===== src/rtl/tx_bytes_pkg.sv =====
// rtl/tx_bytes_pkg.sv - shared states, CRC constants and frame geometry for tx_bytes
package tx_bytes_pkg;

  typedef enum logic [2:0] {
    IDLE,
    FETCH,
    SEND,
    CRC_L,
    CRC_H
  } state_t;

  localparam logic [15:0] CRC16_INIT   = 16'hffff;
  localparam logic [15:0] CRC16_POLY   = 16'ha001;
  localparam int          HDR_LEN      = 3;
  localparam int          CRC_LEN      = 2;
  localparam logic [7:0]  LEN_ADDR     = 8'(HDR_LEN - 1);
  localparam logic [7:0]  MAX_LEN_HW   = 8'(256 - HDR_LEN);
  localparam logic [7:0]  MAX_LEN_USER = 8'(256 - HDR_LEN - CRC_LEN);

  // Last buffer address of a frame: header + payload, plus the CRC bytes when they live in the buffer
  function automatic logic [7:0] last_addr(input logic [7:0] len, input logic user);
    return user ? len + 8'(HDR_LEN + CRC_LEN - 1) : len + 8'(HDR_LEN - 1);
  endfunction

  // A length the 8-bit buffer address cannot cover is refused
  function automatic logic oversize(input logic [7:0] len, input logic user);
    return len > (user ? MAX_LEN_USER : MAX_LEN_HW);
  endfunction

endpackage


===== src/rtl/crc16_byte.sv =====
// rtl/crc16_byte.sv - combinational CRC-16/MODBUS single-byte update, shared with the receive path
module crc16_byte
  import tx_bytes_pkg::*;
(
  input  logic [15:0] crc_in,
  input  logic [7:0]  data,
  output logic [15:0] crc_out
);

  // Fold one byte into the reflected CRC, LSB first
  always_comb begin
    crc_out = crc_in ^ {8'h00, data};
    for (int i = 0; i < 8; i++) begin
      if (crc_out[0]) crc_out = (crc_out >> 1) ^ CRC16_POLY;
      else            crc_out = crc_out >> 1;
    end
  end

endmodule


===== src/rtl/tx_bytes.sv =====
// rtl/tx_bytes.sv - frame reader from ping-pong RAM to byte serializer; TX_BYTES_USER_CRC_EN adds user_crc
module tx_bytes
  import tx_bytes_pkg::*;
(
  input  logic       clk,
  input  logic       reset_n,
`ifdef TX_BYTES_USER_CRC_EN
  input  logic       user_crc,
`endif
  input  logic       abort,
  output logic       error,
  input  logic       unread,
  input  logic [7:0] rd_byte,
  output logic [7:0] rd_addr,
  output logic       rd_done,
  output logic [7:0] ser_data,
  output logic       ser_valid,
  input  logic       ser_ready,
  output logic       ser_last
);

  state_t      state;
  logic        fetch_wait;
  logic [8:0]  byte_cnt;
  logic [7:0]  data_len;
  logic [15:0] crc;
  logic [15:0] crc_next;
  logic        user_q;
  logic        user_sel;
  logic        hs;
  logic [7:0]  last_a;

`ifdef TX_BYTES_USER_CRC_EN
  assign user_sel = user_crc;
`else
  assign user_sel = 1'b0;
`endif

  assign hs     = ser_valid & ser_ready;
  assign last_a = last_addr(data_len, user_q);

  crc16_byte u_crc (
    .crc_in  (crc),
    .data    (ser_data),
    .crc_out (crc_next)
  );

  // Frame sequencer; RAM read latency is one cycle, so FETCH spends one cycle letting rd_addr reach the RAM
  always_ff @(posedge clk or negedge reset_n) begin
    if (!reset_n) begin
      state      <= IDLE;
      fetch_wait <= 1'b0;
      byte_cnt   <= '0;
      data_len   <= '0;
      crc        <= CRC16_INIT;
      user_q     <= 1'b0;
      rd_addr    <= '0;
      rd_done    <= 1'b0;
      error      <= 1'b0;
      ser_data   <= '0;
      ser_valid  <= 1'b0;
      ser_last   <= 1'b0;
    end else begin
      rd_done <= 1'b0;
      error   <= 1'b0;
      if (abort) begin
        state      <= IDLE;
        fetch_wait <= 1'b0;
        ser_valid  <= 1'b0;
        ser_last   <= 1'b0;
        rd_done    <= (state != IDLE);
      end else begin
        case (state)
          IDLE: begin
            if (unread) begin
              state      <= FETCH;
              fetch_wait <= 1'b1;
              rd_addr    <= '0;
              byte_cnt   <= '0;
              data_len   <= '0;
              crc        <= CRC16_INIT;
              user_q     <= user_sel;
            end
          end
          FETCH: begin
            if (fetch_wait) begin
              fetch_wait <= 1'b0;
            end else if (rd_addr == LEN_ADDR && oversize(rd_byte, user_q)) begin
              error   <= 1'b1;
              rd_done <= 1'b1;
              state   <= IDLE;
            end else begin
              ser_data  <= rd_byte;
              ser_valid <= 1'b1;
              ser_last  <= user_q && (rd_addr == last_a);
              if (rd_addr == LEN_ADDR) data_len <= rd_byte;
              state     <= SEND;
            end
          end
          SEND: begin
            if (hs) begin
              crc      <= crc_next;
              byte_cnt <= byte_cnt + 9'd1;
              if (rd_addr != last_a) begin
                rd_addr    <= rd_addr + 8'd1;
                ser_valid  <= 1'b0;
                fetch_wait <= 1'b1;
                state      <= FETCH;
              end else if (user_q) begin
                ser_valid <= 1'b0;
                ser_last  <= 1'b0;
                rd_done   <= 1'b1;
                state     <= IDLE;
              end else begin
                ser_data <= crc_next[7:0];
                state    <= CRC_L;
              end
            end
          end
          CRC_L: begin
            if (hs) begin
              ser_data <= crc[15:8];
              ser_last <= 1'b1;
              state    <= CRC_H;
            end
          end
          CRC_H: begin
            if (hs) begin
              ser_valid <= 1'b0;
              ser_last  <= 1'b0;
              rd_done   <= 1'b1;
              state     <= IDLE;
            end
          end
          default: state <= IDLE;
        endcase
      end
    end
  end

endmodule

===== config.mk =====
export PLATFORM = asap7
export DESIGN_NAME = tx_bytes
export DESIGN_NICKNAME = d
export VERILOG_FILES = /design/src/rtl/tx_bytes_pkg.sv /design/src/rtl/crc16_byte.sv /design/src/rtl/tx_bytes.sv
export SDC_FILE = /design/constraint.sdc
export NUM_CORES = 1
export LEC_CHECK = 0
export ABC_CLOCK_PERIOD_IN_PS = 420
export BUFFER_PORTS_ARGS = -buffer_cell BUFx4_ASAP7_75t_R
export CAP_MARGIN = 20
export CORE_MARGIN = 0.75
export CORE_UTILIZATION = 35
export CORNER = TC
export CTS_BUF_LIST = BUFx8_ASAP7_75t_R
export DETAILED_ROUTE_END_ITERATION = 12
export SKIP_CTS_REPAIR_TIMING = 1
export SYNTH_ARGS = -nofsm -noshare
export SYNTH_HDL_FRONTEND = slang
export SYNTH_SLANG_ARGS = --single-unit

===== constraint.sdc =====
# times in ps, capacitances in fF
create_clock -name clk -period 420 [get_ports clk]
set_input_delay 84 -clock clk [delete_from_list [all_inputs] [get_ports clk]]
set_output_delay 84 -clock clk [all_outputs]
set_load 3 [all_outputs]

# Word-level counts from Yosys, hierarchy flattened

Cells that the tools add are included.
W data, S select, Z words.

Add/subtract/negate cells: 2
Magnitude comparators: 1
Equality and inequality tests: 23
Muxes and demuxes: 58
Bitwise operators: 11
Reduce and logical (&&, ||, !) cells: 17

Operator list:

| cell                  | count |
|---|---|
| $mux W16              | 10 |
| $mux W8               | 11 |
| $pmux W16 S2          | 1 |
| $pmux W8 S2           | 2 |
| $ne A3 B3 Y1 const B  | 8 |
| $not A2 Y3            | 8 |
| $pmux W8 S3           | 1 |
| $mux W1               | 20 |
| $mux W3               | 6 |
| $ne A2 B2 Y1 const B  | 9 |
| $xor A16 B8 Y16       | 1 |
| $pmux W3 S5           | 1 |
| $reduce_and A6 Y1     | 2 |
| $reduce_and A5 Y1     | 2 |
| $pmux W1 S3           | 3 |
| $add A8 B1 Y8 const B | 1 |
| $add A8 B2 Y8 const B | 1 |
| $eq A8 B2 Y1 const B  | 1 |
| $gt A8 B8 Y1 const B  | 1 |
| $ne A8 B8 Y1          | 1 |
| $reduce_and A4 Y1     | 2 |
| $reduce_and A8 Y1     | 1 |
| $reduce_bool A4 Y1    | 2 |
| $reduce_and A7 Y1     | 1 |
| other kinds (12)      | 16 |

Register bits: 48
Output and inout port bits: 20

# Longest topological paths before layout

Gate-level depths: netlist of the first run.

Depth in word-level cells: 20
Gate-level depth with buffers: 10

# Cells and area by module

Synthesis of the first run repeated with hierarchy kept, for this count alone.

Cells, all modules: 368
Area total of the unflattened synthesis: 48.435 um^2

Modules (own cells, without submodules):

| module     | times used | cells an instance | area an instance (um^2) |
|---|---|---|---|
| tx_bytes   | 1          | 338               | 43.973 |
| crc16_byte | 1          | 30                | 4.461 |

# Worst setup path after synthesis of the first run

No wires, ideal clock.

Path kind: reg-to-reg
Start point: register data_len[2]
End point: register rd_addr[3]
Library setup time: 28.2 ps
Arrival: 323.6 ps
Data required time: 391.8 ps
Slack: 68.2 ps
Cell stages (with the launch flop): 9
Period minus slack after synthesis: 351.8 ps
Cell sequence: DFFASRHQNx1 -> OR5x1 -> XNOR2x2 -> OAI21x1 -> OA211x2 -> BUFx6f -> OR3x1 -> OR4x1 -> OAI21x1

Word-level cells in the longest chain between the ends: 4

RTL lines:

| element                     | line               | source |
|---|---|---|
| from (decl)                 | tx_bytes.sv:25     | `logic [7:0] data_len;` |
| from (signal assigned)      | tx_bytes.sv:96     | `if (rd_addr == LEN_ADDR) data_len <= rd_byte;` |
| $add A8 B2 Y8               | tx_bytes_pkg.sv:22 | `return user ? len + 8'(HDR_LEN + CRC_LEN - 1) : len + 8'(HDR_LEN - 1);` |
| $ne A8 B8 Y1                | tx_bytes.sv:104    | `if (rd_addr != last_a) begin` |
| $ne A2 B2 Y1 (no line)      | --                 |  |
| $reduce_and A5 Y1 (no line) | --                 |  |
| to (signal assigned)        | tx_bytes.sv:105    | `rd_addr <= rd_addr + 8'd1;` |
| to (decl)                   | tx_bytes.sv:14     | `output logic [7:0] rd_addr,` |

Every way passes these cells.
A chain may end at the register's enable or synchronous reset.

# Final worst setup path of the first run

Start point: register data_len[1]
End point: register ser_data[0]

Word-level cells in the longest chain between the ends: 4

RTL lines:

| element                     | line               | source |
|---|---|---|
| $add A8 B2 Y8               | tx_bytes_pkg.sv:22 |  |
| $ne A8 B8 Y1                | tx_bytes.sv:104    |  |
| $ne A2 B2 Y1 (no line)      | --                 |  |
| $reduce_and A7 Y1 (no line) | --                 |  |
| to (signal assigned)        | tx_bytes.sv:93     | `ser_data <= rd_byte;` |
| to (signal assigned)        | tx_bytes.sv:115    | `ser_data <= crc_next[7:0];` |
| to (signal assigned)        | tx_bytes.sv:122    | `ser_data <= crc[15:8];` |
| to (decl)                   | tx_bytes.sv:16     | `output logic [7:0] ser_data,` |

Every way passes these cells.

==> out/results.txt, run 1 <==
Status: completed
Avg Vias per Cell: 6.89
Main combinational cell family by area after synthesis: compound AO/OA/AOI/OAI gates
M4 GRT Util: 0.0129
Overall Power: 0.601 mW
# nets final: 430
Crit Path Class: reg -> reg
Cell family with most CP delay: simple AND/OR/NAND/NOR gates
Fin cells: 504
Critical Path, Cell by Cell: OR5x1 > OR4x1 > OAI21x1 > OA211x2 > NOR2x1 > OR4x1 > AOI22x1
Min setup slack post-route: 46.9 ps
Final setup violation count: 0
Worst Hold Launch: ser_last$_DFFE_PN0P_
Slowest Stage Delay on Critical Path: 87 ps
Synth cell types: 31
CTS tree: built
Leakage: 42.8 nW
Die width: 13.3 um
Pin count of the biggest net entering global routing: 49
Hold Vio Cnt, Final: 0
Crit path launch: data_len[1]$_DFFE_PN0P_
GP Congestion: 0.535
WL M3: 491 um
Max VDD drop: 0.00314 V
GRT busiest layer: M2
Setup repair after global routing missed its margin: no
Die Ht: 13.3 um
Period Utilization, post-route: 0.888
Reg2Reg Setup Slack: 47 ps
Starting Density: 0.356
Buf/Inv on CP: 0
Antenna viol nets, final: 0
Count leader, synth: DFFASRHQNx1
Syn Inst Count: 341
Routed wire length: 990 um
CTS Buf Count: 5
Post-synth top area cell: DFFASRHQNx1
Worst path arrival time: 404 ps
Reg2reg start: data_len[1]$_DFFE_PN0P_
Post-detailed-route wirelength per cell: 1.96 um
Layout cell share with drive strength beyond 1: 0.273
HPWL after detailed placement: 738 um
Xor and xnor fraction of the mapped netlist area: 0.130
Slew headroom: 0.560
Hold Crit Class: reg -> reg
Top_reg_cell synth: DFFASRHQNx1
GRT Residual Overflow: 0
Seq cells post-synth: 48
Area of the mapped netlist: 48.5 sq um
CTS Sinks: 48
Total track usage: 0.0701
Clk buf depth: 2
Vias in the first global route: 3142
Ranking of synthesized cells by instance count: 48 x DFFASRHQNx1, 42 x AOI21x1, 31 x XNOR2x2
Complex-gate fraction of the synthesized area: 0.217
H-tree depth: 2
Worst-path clk slew: 21 ps
Root buffer selected by CTS: BUFx8
Yosys warnings: 1
Worst endpoint required time: 451 ps
Io pins: 33
Dpl ws: 49.5 ps
Hold-critical path endpoint: ser_last$_DFFE_PN0P_
M2 usage in global routing: 0.171
Die area: 176 sq um
Worst skew pair latency: 51 ps
P per Cell Area: 10600 nW/um^2
Simple logic cell fraction of the synthesized area: 0.215
Core Util, Final: 0.416
DRC: 0
Yosys top cell area share: 0.375
Reg2Reg Depth: 7
M4 wire length: 52 um
Slowest cell on crit path: DFFASRHQNx1
Drt pass-1 iters: 3
First-pass GRT wire length: 1590 um
Placed Cells: 496
Startpoint Class: register
Initial DRC count: 91
Hold Crit Depth: 1
Placed Area: 55.5 sq um
Period minus WS final: 373 ps
Worst-path fanout max: 8
MaxCap Viol Count: 0
Vias: 3473
Area Overhead vs Synth: 16.8%
WL M2: 425 um
Antenna Cells: 0
Fin area: 56.6 sq um
Post-synthesis async set-or-reset flop share: 1.00
Worst slew pin tran: 141 ps
Top cells by area, synth: DFFASRHQNx1 38%, XNOR2x2 10%, AOI21x1 10%
Row cnt: 43
Sequential fraction of the synthesis area: 0.375
Port bufs: 32
CP Capture Type: register
Most frequent CP cell: OR4x1
Core box area: 136 sq um
Adder-cell share of the synthesized area: 0
Fin Setup TNS: 0 ps
Routing usage on M3: 0.139
Fill cell total of the finished layout: 706
Hold Slack: 56.1 ps
Worst Clk Skew: 3.58 ps
Fmax: 2.68 GHz
Syn avg cell area: 0.142 sq um
R2r endpoint: ser_data[0]$_DFFE_PN0P_
Max-slew violation count: 0
kinds of logic (layout without fill, tap and decap cells):
kind of cell    Yosys count  after routing
buf+inv                  50             80
simple gates            110            110
other cells               1             48
compound gates           93             93
flops                    48             48
xor+xnor                 39             39
cells in the final DEF (no fill, tap or decap), types with 2 or more instances in the layout:
| cell | instances |
|---|---|
| AND2x2 | 4 |
| AND3x1 | 23 |
| AND4x1 | 9 |
| AND5x1 | 3 |
| AO21x1 | 15 |
| AOI21x1 | 42 |
| AOI22x1 | 4 |
| BUFx3 | 9 |
| BUFx4 | 32 |
| BUFx8 | 5 |
| DFFASRHQNx1 | 48 |
| INVx1 | 29 |
| INVx2 | 2 |
| NAND2x1 | 26 |
| NOR2x1 | 6 |
| OA211x2 | 12 |
| OA21x2 | 6 |
| OAI21x1 | 11 |
| OR2x2 | 3 |
| OR3x1 | 14 |
| OR4x1 | 14 |
| OR5x1 | 6 |
| TIEHIx1 | 48 |
| XNOR2x1 | 2 |
| XNOR2x2 | 31 |
| XOR2x2 | 6 |
power breakdown:
| part | internal, mW | total [mW] | switching [mW] |
|---|---|---|---|
| Combinational | 0.174 | 0.331 | 0.158 |
| Clock | 0.0447 | 0.0962 | 0.0515 |
| Sequential | 0.142 | 0.173 | 0.0318 |
worst max-delay path by stage:
stage / endpoint / slack, ps / cells after the start
after floorplan: rd_addr[3]$_DFFE_PN0P_ / 68 / 8
after global placement: ser_data[0]$_DFFE_PN0P_ / 54 / 7
after detailed placement: ser_data[0]$_DFFE_PN0P_ / 50 / 7
after CTS: ser_data[0]$_DFFE_PN0P_ / 50 / 7
after global routing: ser_data[0]$_DFFE_PN0P_ / 39 / 7
final: ser_data[0]$_DFFE_PN0P_ / 47 / 7
layout make-up:
cell class              instances  area, sq um  area share
tie cells                      48         2.10      0.0371
repair buffers                 41         4.05      0.0716
multi-input cells             242         27.2       0.481
flip-flops and latches         48         18.2       0.321
well taps                      86         2.51      0.0443
inverters                      31         1.39      0.0245
clock buffers                   5        0.875      0.0154
clock inverters                 3        0.277     0.00489
per-layer routing:
| layer | part of all wire | vias up |
|---|---|---|
| M6 | 0 | 0 |
| M7 | 0 | - |
| M1 | - | 1297 |
| M4 | 0.053 | 26 |
| M3 | 0.50 | 158 |
| M5 | 0.020 | 0 |
| M2 | 0.43 | 1992 |
state kept, by name, indices dropped and copies added (netlist names):
name,flops
data_len,8
state,3
fetch_wait,1
error,1
rd_done,1
crc,16
rd_addr,8
ser_data,8
ser_last,1
ser_valid,1
Note: power is estimated with default switching activity, not from simulation.
==> run 2: changes to the inputs <==
--- a/config.mk
+++ b/config.mk
@@ -11,8 +11,8 @@
 export CORE_MARGIN = 0.75
 export CORE_UTILIZATION = 35
 export CORNER = TC
-export CTS_BUF_LIST = BUFx8_ASAP7_75t_R
 export DETAILED_ROUTE_END_ITERATION = 12
+export MAX_ROUTING_LAYER = M5
 export SKIP_CTS_REPAIR_TIMING = 1
 export SYNTH_ARGS = -nofsm -noshare
 export SYNTH_HDL_FRONTEND = slang
==> out/results.txt, run 2 (synthesis gave the netlist of run 1 again) <==
Status: completed
Io pins: 33
Setup repair after global routing missed its margin: no
Fmax: 2.67 GHz
Sw Pwr: 0.238 mW
Clk buf depth: 2
Power share of the clock group: 0.151
First-pass GRT wire length: 1620 um
Slowest Stage Delay on Critical Path: 90 ps
Hold Vio Cnt, Final: 0
Hold Crit Class: in -> async
Antenna Cells: 0
Worst slew pin tran: 139 ps
Critical Path, Cell by Cell: OR5x1 > OR4x1 > OAI21x1 > OA211x2 > NOR2x1 > OR4x1 > AOI22x1
Worst path arrival time: 417 ps
Vias: 3474
Most flop-heavy register: crc
Max VDD drop: 0.00314 V
P per Cell Area: 10500 nW/um^2
Core box area: 136 sq um
Row cnt: 43
Min setup slack post-route: 45.3 ps
HPWL after detailed placement: 744 um
Net Sw Frac: 0.401
Fin Setup TNS: 0 ps
Dpl ws: 48.0 ps
Reg2reg start: data_len[1]$_DFFE_PN0P_
DRC: 0
Worst endpoint required time: 462 ps
Worst-path clk slew: 29 ps
Die area: 176 sq um
Drt pass-1 iters: 4
Port bufs: 32
Avg Vias per Cell: 6.89
H-tree depth: 2
Worst Clk Skew: 4.51 ps
Vias in the first global route: 3211
GRT Residual Overflow: 0
Max reg flops: 16
R2r endpoint: ser_data[0]$_DFFE_PN0P_
MaxCap Viol Count: 0
Most frequent CP cell: OR4x1
CTS tree: built
CTS Buf Count: 5
Routed wire length: 998 um
Most frequent cells in the layout: 48 x DFFASRHQNx1, 48 x TIEHIx1, 42 x AOI21x1
Reg2Reg Depth: 7
Sequential power share: 0.291
Antenna viol nets, final: 0
CTS Sinks: 48
Leakage: 42.6 nW
Starting Density: 0.356
Max-slew violation count: 0
CP Capture Type: register
Slew headroom: 0.566
Slowest cell on crit path: DFFASRHQNx1
Fill cell total of the finished layout: 740
Pint: 0.356 mW
Post-detailed-route wirelength per cell: 1.98 um
Initial DRC count: 87
# nets final: 430
Period Utilization, post-route: 0.892
Worst-path fanout max: 8
Reg2Reg Setup Slack: 45 ps
Startpoint Class: register
Die Ht: 13.3 um
GP Congestion: 0.579
Placed Cells: 496
Pin count of the biggest net entering global routing: 49
Layout cell share with drive strength beyond 1: 0.273
Root buffer selected by CTS: BUFx4
Worst skew pair latency: 60 ps
Die width: 13.3 um
Period minus WS final: 375 ps
Crit Path Class: reg -> reg
Total track usage: 0.0932
Final setup violation count: 0
Comb pwr share: 0.558
Fin cells: 504
Area Overhead vs Synth: 16.5%
run 2: cell types whose count changed in the layout (fill, tap and decap cells not counted), sizes merged:
cell,change
BUF,+2
INV,-2
run 2: final cells by class:
class	count	area, sq um	area share
tie cells	48	2.10	0.0372
flip-flops and latches	48	18.2	0.322
clock buffers	7	0.889	0.0157
well taps	86	2.51	0.0444
inverters	31	1.39	0.0245
repair buffers	41	4.05	0.0718
multi-input cells	242	27.2	0.482
clock inverters	1	0.117	0.00207
run 2: how the worst max path moves through the flow:
stage               cells past startpoint               startpoint  slack (ps)                       to
finish                                  7  data_len[1]$_DFFE_PN0P_          45  ser_data[0]$_DFFE_PN0P_
global route                            7  data_len[1]$_DFFE_PN0P_          39  ser_data[0]$_DFFE_PN0P_
CTS                                     7  data_len[1]$_DFFE_PN0P_          47  ser_data[0]$_DFFE_PN0P_
detailed placement                      7  data_len[1]$_DFFE_PN0P_          48  ser_data[0]$_DFFE_PN0P_
global placement                        7  data_len[1]$_DFFE_PN0P_          54  ser_data[0]$_DFFE_PN0P_
floorplan                               8  data_len[2]$_DFFE_PN0P_          68   rd_addr[3]$_DFFE_PN0P_
run 2: worst max-delay path: cells and delay by family (launching register included):
family             cells  cell delay, ps
DFF                    1              90
AOI/OAI and AO/OA      3              71
and+or+nand+nor        4             193
run 2: metrics by stage:
stage	utilization	instance area (sq um)	total power [mW]	hold WS, ps
floorplan	-	50.5	0.457	55.0
global placement	0.408	55.5	0.505	57.2
detailed placement	0.408	55.5	0.508	57.6
CTS	0.415	56.5	0.596	46.8
global route	0.415	56.5	0.616	47.4
finish	0.415	56.5	0.594	46.5
run 2: routing by layer:
| layer | global-route usage | vias to the layer above | routed length [um] |
|---|---|---|---|
| M1 | - | 1296 | - |
| M2 | 0.173 | 2009 | 429 |
| M3 | 0.144 | 146 | 499 |
| M4 | 0.0131 | 23 | 50 |
| M5 | 0.0175 | 0 | 19 |
| M6 | - | 0 | 0 |
| M7 | - | - | 0 |
run 2: power groups by stage:
stage               clock network (mW)  logic (mW)  registers (mW)
floorplan                            0       0.290           0.167
global placement                     0       0.329           0.176
detailed placement                   0       0.331           0.176
CTS                             0.0909       0.332           0.173
global route                    0.0950       0.346           0.175
finish                          0.0896       0.332           0.173
==> run 3: changes to the inputs <==
--- a/config.mk
+++ b/config.mk
@@ -5,6 +5,7 @@
 export SDC_FILE = /design/constraint.sdc
 export NUM_CORES = 1
 export LEC_CHECK = 0
+export ABC_AREA = 1
 export ABC_CLOCK_PERIOD_IN_PS = 420
 export BUFFER_PORTS_ARGS = -buffer_cell BUFx4_ASAP7_75t_R
 export CAP_MARGIN = 20
==> out/results.txt, run 3 <==
M2 usage in global routing: 0.148
Hold Crit Class: in -> async
Worst skew pair latency: 58 ps
Sequential fraction of the synthesis area: 0.365
Area of the multi-input gates: 28.5 sq um
Final setup violation count: 0
Status: completed
Initial DRC count: 66
Io pins: 33
CTS Sinks: 48
R2r endpoint: ser_data[6]$_DFFE_PN0P_
CP Capture Type: register
Fin cells: 526
Core box area: 138 sq um
Storage element area: 18.2 sq um
P per Cell Area: 15600 nW/um^2
Syn avg cell area: 0.139 sq um
Seq cells post-synth: 48
Area of the mapped netlist: 49.9 sq um
Pin count of the biggest net entering global routing: 49
Antenna Cells: 0
DRC: 0
Startpoint Class: register
Layout cell share with drive strength beyond 1: 0.248
Max VDD drop: 0.00414 V
Top_reg_cell synth: DFFASRHQNx1
Yosys warnings: 1
Period Utilization, post-route: 0.896
HPWL after detailed placement: 719 um
Fin Setup TNS: 0 ps
Routed wire length: 936 um
Reg2Reg Depth: 10
Ranking of synthesized cells by instance count: 48 x DFFASRHQNx1, 46 x INVx1, 33 x NAND2x1
Vias in the first global route: 3179
Top cells by area, synth: DFFASRHQNx1 36%, XOR2x2 8.7%, OAI21x1 6.3%
Row cnt: 43
Area Overhead vs Synth: 16.7%
Slew headroom: 0.583
Fin area: 58.2 sq um
GRT busiest layer: M2
Reg2Reg Setup Slack: 44 ps
M4 GRT Util: 0.0158
Yosys top cell area share: 0.365
H-tree depth: 2
Post-synth top area cell: DFFASRHQNx1
Setup repair after global routing missed its margin: no
Placed Area: 57.4 sq um
Reg2reg start: data_len[1]$_DFFE_PN0P_
Root buffer selected by CTS: BUFx4
Worst endpoint required time: 462 ps
Clk buf depth: 2
First-pass GRT wire length: 1530 um
Total track usage: 0.0869
Crit path launch: data_len[1]$_DFFE_PN0P_
Vias: 3377
Die Ht: 13.4 um
Most flop-heavy register: crc
Period minus WS final: 376 ps
Leakage: 42.3 nW
Routing usage on M3: 0.145
Hold Vio Cnt, Final: 0
Count leader, synth: DFFASRHQNx1
GP Congestion: 0.641
Worst slew pin tran: 133 ps
Starting Density: 0.362
Drt pass-1 iters: 4
Max-slew violation count: 0
Port bufs: 32
MaxCap Viol Count: 0
GRT Residual Overflow: 0
Worst Clk Skew: 3.70 ps
Fmax: 2.66 GHz
Post-detailed-route wirelength per cell: 1.78 um
CTS tree: built
# nets final: 453
Worst path arrival time: 418 ps
Die width: 13.4 um
Antenna viol nets, final: 0
Syn Inst Count: 359
Synth cell types: 31
Post-synthesis async set-or-reset flop share: 1.00
Worst-path fanout max: 10
Fill cell total of the finished layout: 713
Worst-path clk slew: 27 ps
Most frequent cells in the layout: 48 x DFFASRHQNx1, 48 x TIEHIx1, 46 x INVx1
CP endpoint: ser_data[6]$_DFFE_PN0P_
Avg Vias per Cell: 6.42
Placed Cells: 519
Die area: 181 sq um
CTS Buf Count: 5
Crit Path Class: reg -> reg
Core Util, Final: 0.422
Max reg flops: 16
==> run 3: through the flow <==
stage | hold WS [ps] | power (mW) | worst slack [ps]
global route | 45.6 | 0.951 | 29.0
CTS | 48.1 | 0.914 | 43.0
global placement | 57.2 | 0.835 | 47.7
finish | 45.1 | 0.909 | 43.7
floorplan | 55.0 | 0.758 | 76.8
detailed placement | 57.0 | 0.838 | 43.5
==> run 3: worst min-delay path by stage <==
| stage | startpoint | slack [ps] | to | cells past startpoint |
|---|---|---|---|---|
| after floorplan | ser_last$_DFFE_PN0P_ | 55 | ser_last$_DFFE_PN0P_ | 1 |
| after global placement | ser_last$_DFFE_PN0P_ | 57 | ser_last$_DFFE_PN0P_ | 1 |
| after detailed placement | ser_last$_DFFE_PN0P_ | 57 | ser_last$_DFFE_PN0P_ | 1 |
| after CTS | reset_n | 48 | data_len[5]$_DFFE_PN0P_ | 1 |
| after global routing | reset_n | 46 | data_len[5]$_DFFE_PN0P_ | 1 |
| final | reset_n | 45 | data_len[5]$_DFFE_PN0P_ | 1 |
==> run 3: cells by family after synthesis <==
kind of cell / count (synthesis) / share of synthesized area
other cells: 1 / 0.000877
compound gates: 79 / 0.185
simple gates: 129 / 0.254
buf+inv: 61 / 0.0628
xor+xnor: 41 / 0.132
flops: 48 / 0.365
==> run 3: layout make-up <==
type,count,share of cell area
multi-input combinational,249,0.490
tap,86,0.0431
tie,48,0.0361
clock buffer,7,0.0135
timing repair buffer,37,0.0646
sequential,48,0.313
inverter,51,0.0401
==> run 3: worst max-delay path, cell delays in order, from the launching register on <==
cell and delay [ps]:
DFFASRHQNx1 82, NOR2x2 29, XOR2x2 39, XOR2x2 28, NAND3x1 20, NOR3x2 34
NOR2x2 41, INVx4 15, NAND2x2 28, NAND2x1 20, NAND2x2 15
==> run 3: power by group <==
group	total [mW]	leakage, nW	switching, mW	internal, mW
clock	0.0766	0.972	0.0426	0.0340
sequential	0.228	8.26	0.0492	0.178
combinational	0.605	33.1	0.341	0.264
==> run 3: per-layer routing <==
metal,vias to the layer above,wire [um]
M1,1283,-
M7,-,0
M5,0,19
M2,1883,355
M6,0,0
M4,28,67
M3,183,492
